===== src/rtl/block_reorder_buffer.sv =====
// Multi-bank NxN block buffer; each stored block is read back either as stored or transposed.
// Optional build macro BLOCK_REORDER_CHECK_EN adds a sticky sob/eob protocol error output.
module block_reorder_buffer #(
    parameter int W_IO  = 16,
    parameter int N     = 8,
    parameter int DEPTH = 2
) (
    input  logic              clk,
    input  logic              rst,
    input  logic              en,
    input  logic              in_valid,
    output logic              in_ready,
    input  logic [N*W_IO-1:0] in_data,
    input  logic              in_sob,
    input  logic              in_eob,
    input  logic              in_sof,
    input  logic              in_trps,
    output logic              out_valid,
    input  logic              out_ready,
    output logic [N*W_IO-1:0] out_data,
    output logic              out_sob,
    output logic              out_eob,
    output logic              out_sof
`ifdef BLOCK_REORDER_CHECK_EN
    ,
    output logic              err
`endif
);

    localparam int RW = $clog2(N);
    localparam int PW = $clog2(DEPTH);
    localparam logic [RW-1:0] ROW_LAST = RW'(N - 1);
    localparam logic [PW-1:0] PTR_LAST = PW'(DEPTH - 1);

    logic [N*W_IO-1:0] mem [DEPTH][N];
    logic [DEPTH-1:0]  full;
    logic [DEPTH-1:0]  trps_f;
    logic [DEPTH-1:0]  sof_f;
    logic [PW-1:0]     wr_ptr;
    logic [PW-1:0]     rd_ptr;
    logic [RW-1:0]     wr_row;
    logic [RW-1:0]     rd_row;
    logic              in_hs;
    logic              out_hs;
    logic [N*W_IO-1:0] row_raw;
    logic [N*W_IO-1:0] row_t;

    function automatic logic [PW-1:0] next_ptr(input logic [PW-1:0] p);
        return (p == PTR_LAST) ? '0 : p + 1'b1;
    endfunction

    // A bank stays full from its last written row until its last row is read.
    assign in_ready  = en & ~rst & ~full[wr_ptr];
    assign out_valid = en & ~rst & full[rd_ptr];
    assign in_hs     = in_valid & in_ready;
    assign out_hs    = out_valid & out_ready;

    always_ff @(posedge clk or posedge rst) begin
        if (rst) begin
            full   <= '0;
            trps_f <= '0;
            sof_f  <= '0;
            wr_ptr <= '0;
            rd_ptr <= '0;
            wr_row <= '0;
            rd_row <= '0;
        end else if (en) begin
            if (in_hs) begin
                if (wr_row == '0) begin
                    trps_f[wr_ptr] <= in_trps;
                    sof_f[wr_ptr]  <= in_sof;
                end
                if (wr_row == ROW_LAST) begin
                    wr_row       <= '0;
                    full[wr_ptr] <= 1'b1;
                    wr_ptr       <= next_ptr(wr_ptr);
                end else begin
                    wr_row <= wr_row + 1'b1;
                end
            end
            if (out_hs) begin
                if (rd_row == ROW_LAST) begin
                    rd_row       <= '0;
                    full[rd_ptr] <= 1'b0;
                    rd_ptr       <= next_ptr(rd_ptr);
                end else begin
                    rd_row <= rd_row + 1'b1;
                end
            end
        end
    end

    always_ff @(posedge clk) begin
        if (in_hs) begin
            mem[wr_ptr][wr_row] <= in_data;
        end
    end

    // Transposed row r gathers element r from every stored row of the bank.
    always_comb begin
        row_raw = mem[rd_ptr][rd_row];
        row_t   = '0;
        for (int c = 0; c < N; c++) begin
            row_t[c*W_IO +: W_IO] = mem[rd_ptr][RW'(c)][int'(rd_row)*W_IO +: W_IO];
        end
        out_data = '0;
        if (out_valid) begin
            out_data = trps_f[rd_ptr] ? row_t : row_raw;
        end
    end

    assign out_sob = out_valid & (rd_row == '0);
    assign out_eob = out_valid & (rd_row == ROW_LAST);
    assign out_sof = out_sob & sof_f[rd_ptr];

`ifdef BLOCK_REORDER_CHECK_EN
    always_ff @(posedge clk or posedge rst) begin
        if (rst) begin
            err <= 1'b0;
        end else if (in_hs && ((in_sob != (wr_row == '0)) || (in_eob != (wr_row == ROW_LAST)))) begin
            err <= 1'b1;
        end
    end
`else
    logic unused_markers;
    assign unused_markers = in_sob ^ in_eob;
`endif

endmodule


===== config.mk =====
export PLATFORM = ihp-sg13g2
export DESIGN_NAME = block_reorder_buffer
export DESIGN_NICKNAME = d
export VERILOG_FILES = /design/src/rtl/block_reorder_buffer.sv
export SDC_FILE = /design/constraint.sdc
export NUM_CORES = 2
export LEC_CHECK = 0
export ABC_AREA = 1
export BUFFER_PORTS_ARGS = -buffer_cell sg13g2_buf_2
export CORE_ASPECT_RATIO = 1.25
export CORE_MARGIN = 20
export CORE_UTILIZATION = 40
export DETAILED_ROUTE_END_ITERATION = 6
export GPL_ROUTABILITY_DRIVEN = 1
export GPL_TIMING_DRIVEN = 0
export SLEW_MARGIN = 20
export SYNTH_ARGS = -nofsm -noshare
export SYNTH_HDL_FRONTEND = slang
export SYNTH_SLANG_ARGS = --single-unit

===== constraint.sdc =====
create_clock -name clk -period 1.6 [get_ports clk]
set_input_delay 0.16 -clock clk [delete_from_list [all_inputs] [get_ports clk]]
set_output_delay 0.16 -clock clk [all_outputs]
set_load 0.02 [all_outputs]

===== ihp-sg13g2_excerpts/config.mk =====
# From ihp-sg13g2/config.mk (excerpt)
# The design's config.mk overrides what is set with ?=.
export DONT_USE_CELLS += \
sg13g2_lgcp_1 \
sg13g2_sighold \
sg13g2_slgcp_1 \
sg13g2_dfrbp_2
export IO_PLACER_V ?= Metal2
export IO_PLACER_H ?= Metal3
export CORE_MARGIN ?= 17.5
export PLACE_DENSITY ?= 0.65
export MIN_ROUTING_LAYER    ?= Metal2
export MAX_ROUTING_LAYER    ?= Metal5

===== ihp-sg13g2_excerpts/tech.lef =====
# From ihp-sg13g2/lef/sg13g2_tech.lef (excerpt)
LAYER Metal1
  TYPE ROUTING ;
  DIRECTION HORIZONTAL ;
  PITCH 0.42 ;
  WIDTH 0.16 ;
END Metal1
LAYER Metal2
  TYPE ROUTING ;
  DIRECTION VERTICAL ;
  PITCH 0.48 ;
  WIDTH 0.20 ;
END Metal2
LAYER Metal3
  TYPE ROUTING ;
  DIRECTION HORIZONTAL ;
  PITCH 0.42 ;
  WIDTH 0.20 ;
END Metal3
LAYER Metal4
  TYPE ROUTING ;
  DIRECTION VERTICAL ;
  PITCH 0.48 ;
  WIDTH 0.20 ;
END Metal4
LAYER Metal5
  TYPE ROUTING ;
  DIRECTION HORIZONTAL ;
  PITCH 0.42 ;
  WIDTH 0.20 ;
END Metal5
# From ihp-sg13g2/lef/sg13g2_stdcell.lef (excerpt)
SITE CoreSite
  CLASS CORE ;
  SIZE 0.48 BY 3.78 ;
END CoreSite

===== ihp-sg13g2_excerpts/setRC.tcl =====
# From ihp-sg13g2/setRC.tcl (excerpt)
# Resistance in kohm and capacitance in pF, per um of wire. Final timing uses extracted values instead.
set_layer_rc -layer Metal2 -resistance 2.53519E-03 -capacitance 1.69121E-04
set_layer_rc -layer Metal3 -resistance 1.54329E-03 -capacitance 1.82832E-04
set_layer_rc -layer Metal4 -resistance 6.31424E-04 -capacitance 1.66454E-04
set_layer_rc -layer Metal5 -resistance 6.84051E-04 -capacitance 8.57431E-05
set_wire_rc -signal -resistance 2.07259E-03 -capacitance 1.73072E-04
set_wire_rc -clock -resistance 2.48603E-03 -capacitance 1.44812E-04

===== ihp-sg13g2_excerpts/cells.lib =====
/* Parts of the Liberty data used for synthesis and timing (excerpt, values as in the source).
   Cells: for some kinds of gate, the type with the most total area after synthesis. Some cells of
   the worst setup path after synthesis are included. Some of that path's arcs have their delay
   table, with only the index points near the path's slews and loads. Other cells, attributes and
   tables are omitted. */
/* ihp-sg13g2/lib/sg13g2_stdcell_typ_1p20V_25C.lib */
library (sg13g2_stdcell_typ_1p20V_25C) {
  delay_model : table_lookup;
  capacitive_load_unit (1,pf);
  leakage_power_unit : "1pW";
  time_unit : "1ns";
  voltage_unit : "1V";
  nom_temperature : 25;
  nom_voltage : 1.2;
  operating_conditions (sg13g2_stdcell_typ_1p20V_25C) {
    process : 1;
    temperature : 25;
    voltage : 1.2;
  }
  lu_table_template (TIMING_DELAY_7x7ds1) {
    variable_1 : input_net_transition;
    variable_2 : total_output_net_capacitance;
  }
  cell (sg13g2_buf_4) {
    area : 14.5152;
    pin (X) {
      direction : "output";
      function : "A";
      max_capacitance : 1.2;
      timing () {
        related_pin : "A";
        timing_sense : positive_unate;
        timing_type : combinational;
        cell_fall (TIMING_DELAY_7x7ds1) {
          index_1 ("0.0186, 0.0966");
          index_2 ("0.001, 0.0936");
          values ( \
            "0.0624446, 0.126646", \
            "0.0998451, 0.165055" \
          );
        }
      }
    }
    pin (A) {
      direction : "input";
      capacitance : 0.00370215;
    }
  }
  cell (sg13g2_buf_8) {
    area : 23.5872;
    pin (X) {
      direction : "output";
      function : "A";
      max_capacitance : 2.4;
      timing () {
        related_pin : "A";
        timing_sense : positive_unate;
        timing_type : combinational;
        cell_fall (TIMING_DELAY_7x7ds1) {
          index_1 ("0.0186, 0.0966");
          index_2 ("0.001, 0.1872");
          values ( \
            "0.0630408, 0.128584", \
            "0.100198, 0.166951" \
          );
        }
      }
    }
    pin (A) {
      direction : "input";
      capacitance : 0.00856578;
    }
  }
  cell (sg13g2_dfrbpq_1) {
    area : 48.9888;
    cell_leakage_power : 510.516;
    pin (Q) {
      direction : "output";
      function : "IQ";
      max_capacitance : 0.3;
      timing () {
        related_pin : "CLK";
        timing_sense : non_unate;
        timing_type : rising_edge;
        cell_fall (TIMING_DELAY_7x7ds1) {
          index_1 ("0.0186, 0.0966");
          index_2 ("0.001, 0.0234");
          values ( \
            "0.154285, 0.209118", \
            "0.191894, 0.246853" \
          );
        }
      }
    }
    pin (CLK) {
      direction : "input";
      capacitance : 0.00276968;
    }
    pin (D) {
      direction : "input";
      capacitance : 0.00141962;
    }
    pin (RESET_B) {
      direction : "input";
      capacitance : 0.00508666;
    }
    ff (IQ,IQN) {
      clear : "RESET_B'";
      clocked_on : "CLK";
      next_state : "D";
    }
  }
  cell (sg13g2_inv_1) {
    area : 5.4432;
    pin (Y) {
      direction : "output";
      function : "!(A)";
      max_capacitance : 0.3;
      timing () {
        related_pin : "A";
        timing_sense : negative_unate;
        timing_type : combinational;
        cell_fall (TIMING_DELAY_7x7ds1) {
          index_1 ("0.0186, 0.0966");
          index_2 ("0.001, 0.0234");
          values ( \
            "0.0198838, 0.0721482", \
            "0.0396842, 0.11785" \
          );
        }
      }
    }
    pin (A) {
      direction : "input";
      capacitance : 0.00286745;
    }
  }
  cell (sg13g2_nand2_1) {
    area : 7.2576;
    cell_leakage_power : 81.2456;
    pin (Y) {
      direction : "output";
      function : "!(A*B)";
      max_capacitance : 0.3;
    }
    pin (A) {
      direction : "input";
      capacitance : 0.00288593;
    }
    pin (B) {
      direction : "input";
      capacitance : 0.00297812;
    }
  }
  cell (sg13g2_nor2_1) {
    area : 7.2576;
    pin (Y) {
      direction : "output";
      function : "!(A+B)";
      max_capacitance : 0.3;
      timing () {
        related_pin : "B";
        timing_sense : negative_unate;
        timing_type : combinational;
        cell_rise (TIMING_DELAY_7x7ds1) {
          index_1 ("0.0186, 0.0966");
          index_2 ("0.001, 0.0234, 0.039");
          values ( \
            "0.0354437, 0.167884, 0.257977", \
            "0.0583183, 0.203188, 0.293381" \
          );
        }
      }
    }
    pin (A) {
      direction : "input";
      capacitance : 0.00304068;
    }
    pin (B) {
      direction : "input";
      capacitance : 0.00291906;
    }
  }
  cell (sg13g2_nor2b_1) {
    area : 9.072;
    pin (Y) {
      direction : "output";
      function : "!(A+!B_N)";
      max_capacitance : 0.3;
      timing () {
        related_pin : "B_N";
        timing_sense : positive_unate;
        timing_type : combinational;
        cell_rise (TIMING_DELAY_7x7ds1) {
          index_1 ("0.0966, 0.174, 0.3294");
          index_2 ("0.001, 0.0234");
          values ( \
            "0.105429, 0.236985", \
            "0.126989, 0.258726", \
            "0.15766, 0.290193" \
          );
        }
      }
    }
    pin (A) {
      direction : "input";
      capacitance : 0.00292348;
    }
    pin (B_N) {
      direction : "input";
      capacitance : 0.00226593;
    }
  }
  cell (sg13g2_nor3_1) {
    area : 9.072;
    pin (Y) {
      direction : "output";
      function : "!(A+B+C)";
      max_capacitance : 0.3;
      timing () {
        related_pin : "B";
        timing_sense : negative_unate;
        timing_type : combinational;
        cell_rise (TIMING_DELAY_7x7ds1) {
          index_1 ("0.0186, 0.0966");
          index_2 ("0.001, 0.0234, 0.039");
          values ( \
            "0.0713288, 0.270165, 0.406929", \
            "0.0964829, 0.298894, 0.436026" \
          );
        }
      }
    }
    pin (A) {
      direction : "input";
      capacitance : 0.00301098;
    }
    pin (B) {
      direction : "input";
      capacitance : 0.00302226;
    }
    pin (C) {
      direction : "input";
      capacitance : 0.00289876;
    }
  }
  cell (sg13g2_o21ai_1) {
    area : 9.072;
    cell_leakage_power : 126.64;
    pin (Y) {
      direction : "output";
      function : "!((A1+A2)*B1)";
      max_capacitance : 0.3;
    }
    pin (A1) {
      direction : "input";
      capacitance : 0.00337155;
    }
    pin (A2) {
      direction : "input";
      capacitance : 0.0033406;
    }
    pin (B1) {
      direction : "input";
      capacitance : 0.00320963;
    }
  }
}

; ---- After elaboration in Yosys (flattened, before gate mapping)
; Memory sizes are Yosys's and may differ from the RTL's.
; Index checks and enable logic that the tools add are counted.
[op_classes]
muxes = 32
shift = 5
bitwise = 15
n_reduce_logical = 10
n_addsub = 4
n_eq_ne = 2
order_cmp = 7
[op_table]
columns = op, count
row1 = $mux W1024, 1
row2 = $mux W128, 5
row3 = $shiftx A128 B8 Y16, 4
row4 = $bmux W128 S3, 1
row5 = $demux W128 S3, 1
row6 = $shiftx A1 B8 Y16 const A, 1
row7 = $mux W1, 13
row8 = $mux W2, 5
row9 = $reduce_and A3 Y1, 3
row10 = $and A1 B1 Y1, 8
row11 = $ge A4 B4 Y1 const B, 2
row12 = $not A3 Y4, 2
row13 = $add A3 B1 Y3 const B, 2
row14 = $eq A3 B3 Y1 const B, 2
row15 = $logic_not A3 Y1, 2
row16 = $mux W3, 2
row17 = $bwmux W2, 2
row18 = $lt A1 B2 Y1 const B, 2
row19 = $lt A4 B1 Y1 const B, 1
row20 = $reduce_and A2 Y1, 2
row21 = $logic_and A1 B1 Y1, 3
row22 = $add A1 B1 Y1 const B, 2
row23 = $and A2 B2 Y2, 1
row24 = $demux W1 S1, 2
row25 = other kinds (4), 6
[totals]
ram_bits = 2048
n_memories = 1
out_inout_bits = 133
elab_cells = 83
in_bits = 137
reg_bits = 14
[memory_table]
columns = memory, words, word_bits, read_ports, rd_clocked_by_memory_dff, write_ports, line
row1 = mem, 2, 1024, 1, 0, 1, 35  ; logic [N*W_IO-1:0] mem [DEPTH][N];

; ---- Depth between registers and ports, before layout
[logic_depth]
word_depth = 11
depth_mapped = 14
ltp_nobuf = 11

; ---- Worst setup path after synthesis
; OpenSTA, ideal clock, no wires.
[synth_path]
path_type = flip-flop to output port
start = reg rd_row[1]
end = out out_sof
arrival_ps = 1195
path_stages_with_launch = 9
t_required_ps = 1440
n_path_buf = 4
setup_slack_ps = 245
cell_sequence = dfrbpq_1 buf_8 nor2_1 buf_8 inv_1 buf_4 buf_4 nor3_1 nor2b_1
[synth_between]
elab_chain_cells = 3
[synth_lines]
columns = element, line
row1 = "start, declared", 42  ; logic [RW-1:0] rd_row;
row2 = "start signal, assigned", 87  ; rd_row <= rd_row + 1'b1;
row3 = $logic_not A3 Y1, 112  ; assign out_sob = out_valid & (rd_row == '0);
row4 = $and A1 B1 Y1, 112
row5 = named net out_sob, 21  ; output logic out_sob,
row6 = $and A1 B1 Y1, 114  ; assign out_sof = out_sob & sof_f[rd_ptr];
row7 = "end, declared", 23  ; output logic out_sof
; The timed path passes the listed nets, and every way through them passes these cells.

; ---- Worst setup path in the final report
[layout_path]
start = reg rd_ptr
end = out out_data[33]
[layout_between]
elab_chain_cells = 6
word_cells_on_any_way = 12
[layout_lines]
columns = element, line
row1 = "start, declared", 40  ; logic [PW-1:0] rd_ptr;
row2 = "start signal, assigned", 85  ; rd_ptr <= next_ptr(rd_ptr);
row3 = "parallel branches: the longest is 5 deep, another holds $mem_v2 Z2 W1024", -
row4 = $mux W128 *, 107  ; if (out_valid) begin
row5 = "end, declared", 20  ; output logic [N*W_IO-1:0] out_data,
; Mark *: on every way between the ends. The select of a mux whose other input is x is not followed.

; ---- The excerpt's cells in the synthesized netlist
[synth_cell_usage]
columns = cell_type, count, total_area_um2
row1 = dfrbpq_1, 2062, 101014.9
row2 = nand2_1, 3762, 27303.1
row3 = o21ai_1, 2407, 21836.3
row4 = buf_8, 490, 11557.7
row5 = nor2_1, 564, 4093.3
row6 = buf_4, 180, 2612.7
row7 = inv_1, 400, 2177.3
row8 = nor3_1, 115, 1043.3
row9 = nor2b_1, 43, 390.1
row10 = types not in the excerpt (21), 1928, 20798.1
row11 = all cells, 11951, 192826.8

; ---- Cell delays on the worst setup path before layout
; OpenSTA, ideal clock, no wires.
[synth_launch]
path_type = flip-flop to output port
launch_clock_arrival_ns = 0.0000
[synth_path_arcs]
columns = cell_type, arc, edges, input_transition_ns, fanout, load_pF, cell_delay_ns, t_out_ns
row1 = dfrbpq_1, CLK -> Q, rise -> fall, 0.0000, 1, 0.0084, 0.1635, 0.1635
row2 = buf_8, A -> X, fall -> fall, 0.0358, 10, 0.0448, 0.0867, 0.2502
row3 = nor2_1, B -> Y, fall -> rise, 0.0327, 1, 0.0087, 0.0859, 0.3361
row4 = buf_8, A -> X, rise -> rise, 0.0913, 8, 0.0425, 0.1076, 0.4437
row5 = inv_1, A -> Y, rise -> fall, 0.0374, 2, 0.0061, 0.0380, 0.4818
row6 = buf_4, A -> X, fall -> fall, 0.0287, 10, 0.0296, 0.0872, 0.5689
row7 = buf_4, A -> X, fall -> fall, 0.0375, 10, 0.0310, 0.0924, 0.6613
row8 = nor3_1, B -> Y, fall -> rise, 0.0387, 2, 0.0223, 0.2677, 0.9290
row9 = nor2b_1, B_N -> Y, rise -> rise, 0.3109, 1, 0.0200, 0.2663, 1.1954
[synth_path_end]
arrival_ns = 1.1954
t_required_ns = 1.4400
setup_slack_ns = 0.2446

==> out/results.ini <==
[outcome]
status = complete, but fails checks
violations = DRC, fanout limit, setup timing

[placed_design]
place.gp.congestion = 0.8260
post-dp-hpwl_microns = 753900
port_buffers = 267
place_area_sq_um = 217100
dp_cells = 15230

[sta]
tightest_slew_ps = 705.5
fin_setup_tns_ps = -1568890
finalCriticalPeriod_ps = 3024
period_share_pct = 189.0
grt_setup_unrepaired = yes
fin_skew_ps = 40.76
finalMaxSlewViolations = 0
finalSetupViolCount = 2191
max-slew-margin-rel_pct = 71.86
drv_fanout = 7
setup_ws_ps = -1424
hold_violations = 0
holdWs_ps = 224.6
max_freq_mhz = 330.6

[cells_and_area]
final_cell_mix = nand2_1 (3,460), o21ai_1 (2,407), dfrbpq_1 (2,059)
final_common_cell = nand2_1
drive_gt1_share_pct = 18.03
final_area_sq_um = 261500
final_net_count = 16400
area_delta_synth_final_pct = 35.61
postLayoutCoreUtil_pct = 54.64
fin_cells = 16300

[setup_path]
cp-end-kind = primary output
path_max_fanout = 8
crit_path_start_kind = flip-flop
crit_type = reg2out
timing.rr.start = wr_ptr
cp.arrival_ps = 2860
required_ps = 1440
setup.worst_path.start = rd_ptr
reg2reg_depth = 16

[run]
max_cap_violations = 0

[pwr]
power_density_nw_per_um2 = 902.3
ir_drop_mv = 111.4
power_leakage_nw = 15780

[floorplanning]
taps = 0
die_area_sq_um = 539600
num_rows = 204
die_w_microns = 661.0
coreArea_sq_um = 478600
start_util_pct = 40.29
io-pin-count = 270
die_h_microns = 816.3

[drt]
drc_errors = 318
num_vias = 117800
dr.pass1.iters = 7
wirelength_microns = 946500
drtIter0Drc = 18850
via_per_inst = 7.231
wl_per_cell_microns = 58.08
ant_nets = 0

[clock_tree]
clock_sinks = 2062
clockBufferDepth = 4
worstSkewPairLatency_ps = 550
cts_tree = done
cts_root_buf = buf_16
clkSlewWorstSetupHoldPaths_ps = 30
htreeDepth = 6
cts_inserted_buffers = 339

[grt]
grt_pass1_wl_microns = 1171000
grt_pass1_vias = 100600
grtUsageTotal_pct = 21.44
antenna_found_initial = 34
grt_max_degree = 17
grt-ovfl-total = 0

[yosys]
yosysSeqAreaShare_pct = 52.39
syn_avg_cell_area_sq_um = 16.14
ys_ff_latch = 2062
syn-instance-count = 11950
netlist_area_sq_um = 192800
yosys_warnings = 1
synth.distinct_cells = 30

[hold_path]
min_from = in_valid
hold_depth = 6
hp-class = in2reg

repair_timing:
item / 4_1_cts / 5_1_grt
setup endpoints to repair: 2195 / 2190
resized for setup: 1692 / 940
gates cloned: 0 / 0
hold endpoints to repair: 810 / 0
setup buffers: 248 / 338
hold buffers: 131 / 0
pin swaps: 359 / 444
registers in the layout, summed over array words and instances (netlist names):
| signal | count |
|---|---|
| mem | 2048 |
| trps_f | 2 |
| wr_ptr | 1 |
| sof_f | 2 |
| rd_row | 3 |
| full | 2 |
| wr_row | 3 |
| rd_ptr | 1 |
layer usage:
| layer | up-vias | track usage [%] | routed length, microns |
|---|---|---|---|
| Metal5 | - | 2.562 | 48550 |
| Metal1 | 47780 | - | - |
| Metal2 | 54970 | 42.89 | 341100 |
| Metal4 | 3288 | 12.21 | 207400 |
| Metal3 | 11800 | 30.07 | 349400 |
synth_stat cells:
cell	count	share of area (%)
nor2b_1	43	0.20
tiehi	1	0.0038
nand2b_1	230	1.1
a22oi_1	251	1.4
nor3_1	115	0.54
mux2_1	5	0.047
a21oi_1	516	2.4
nand4_1	122	0.69
xnor2_1	4	0.030
nand3b_1	24	0.16
buf_2	147	0.69
and2_1	23	0.11
buf_4	180	1.4
nand2_1	3762	14
nand2_2	23	0.13
o21ai_1	2407	11
nor2b_2	2	0.013
inv_4	3	0.017
a21o_1	1	0.0066
nor4_1	1	0.0056
nor2_1	564	2.1
buf_8	490	6.0
buf_16	75	1.8
a221oi_1	1	0.0075
nor2_2	3	0.017
buf_1	167	0.63
nand3_1	328	1.5
dfrbpq_1	2062	52
inv_2	1	0.0038
inv_1	400	1.1
logic make-up after synthesis:
kind of cell | share of synthesized area (%)
flops | 52.39
xor+xnor | 0.03011
buf+inv | 11.58
compound gates | 15.18
other cells | 0.003764
simple gates | 20.77
mux | 0.04705
stage by stage:
step / power [mW] / worst slack, ps
after floorplan: 110.8 / 244.6
after global placement: 144.5 / -1266
after detailed placement: 152.2 / -3776
after CTS: 216.6 / -1461
after global routing: 235.6 / -1438
final: 236.0 / -1424
worst max-delay path, stage by stage, from the launching register on:
cell and delay (ps):
dfrbpq_2 210, buf_16 90, inv_16 40, buf_4 80, buf_16 80, buf_16 80
buf_16 110, buf_8 80, o21ai_1 140, buf_4 150, nor2_2 50, nor2_2 60
nand3_1 340, nand3_1 340, nand2_2 160, buf_8 120
worst paths after layout:
path / end / slack, ps
max in group asynchronous: full[1] / 990
setup reg to reg: mem[0][626] / -1270
setup / recovery: out_data[33] / -1420
hold reg to reg: mem[1][110] / 290
min in group asynchronous: rd_row[0] / 280
hold / removal: wr_row[0] / 220
area by class of cell:
type,count,area (sq um)
antenna,28,152.4
buffer,1045,24560
clock buffer,345,15650
clock inverter,1,7.258
fill,25640,217100
inverter,404,2292
multi-input combinational,8425,72500
sequential,2062,101000
tie,2048,14860
timing repair buffer,1939,30470
report_power, final:
part           total [mW]  internal [mW]  switching (mW)
Sequential           85.4           81.6            3.78
Combinational         102           38.4            63.4
Clock                48.8           31.4            17.3
Total                 236            151            84.5
Note: power is estimated with default switching activity, not from simulation.
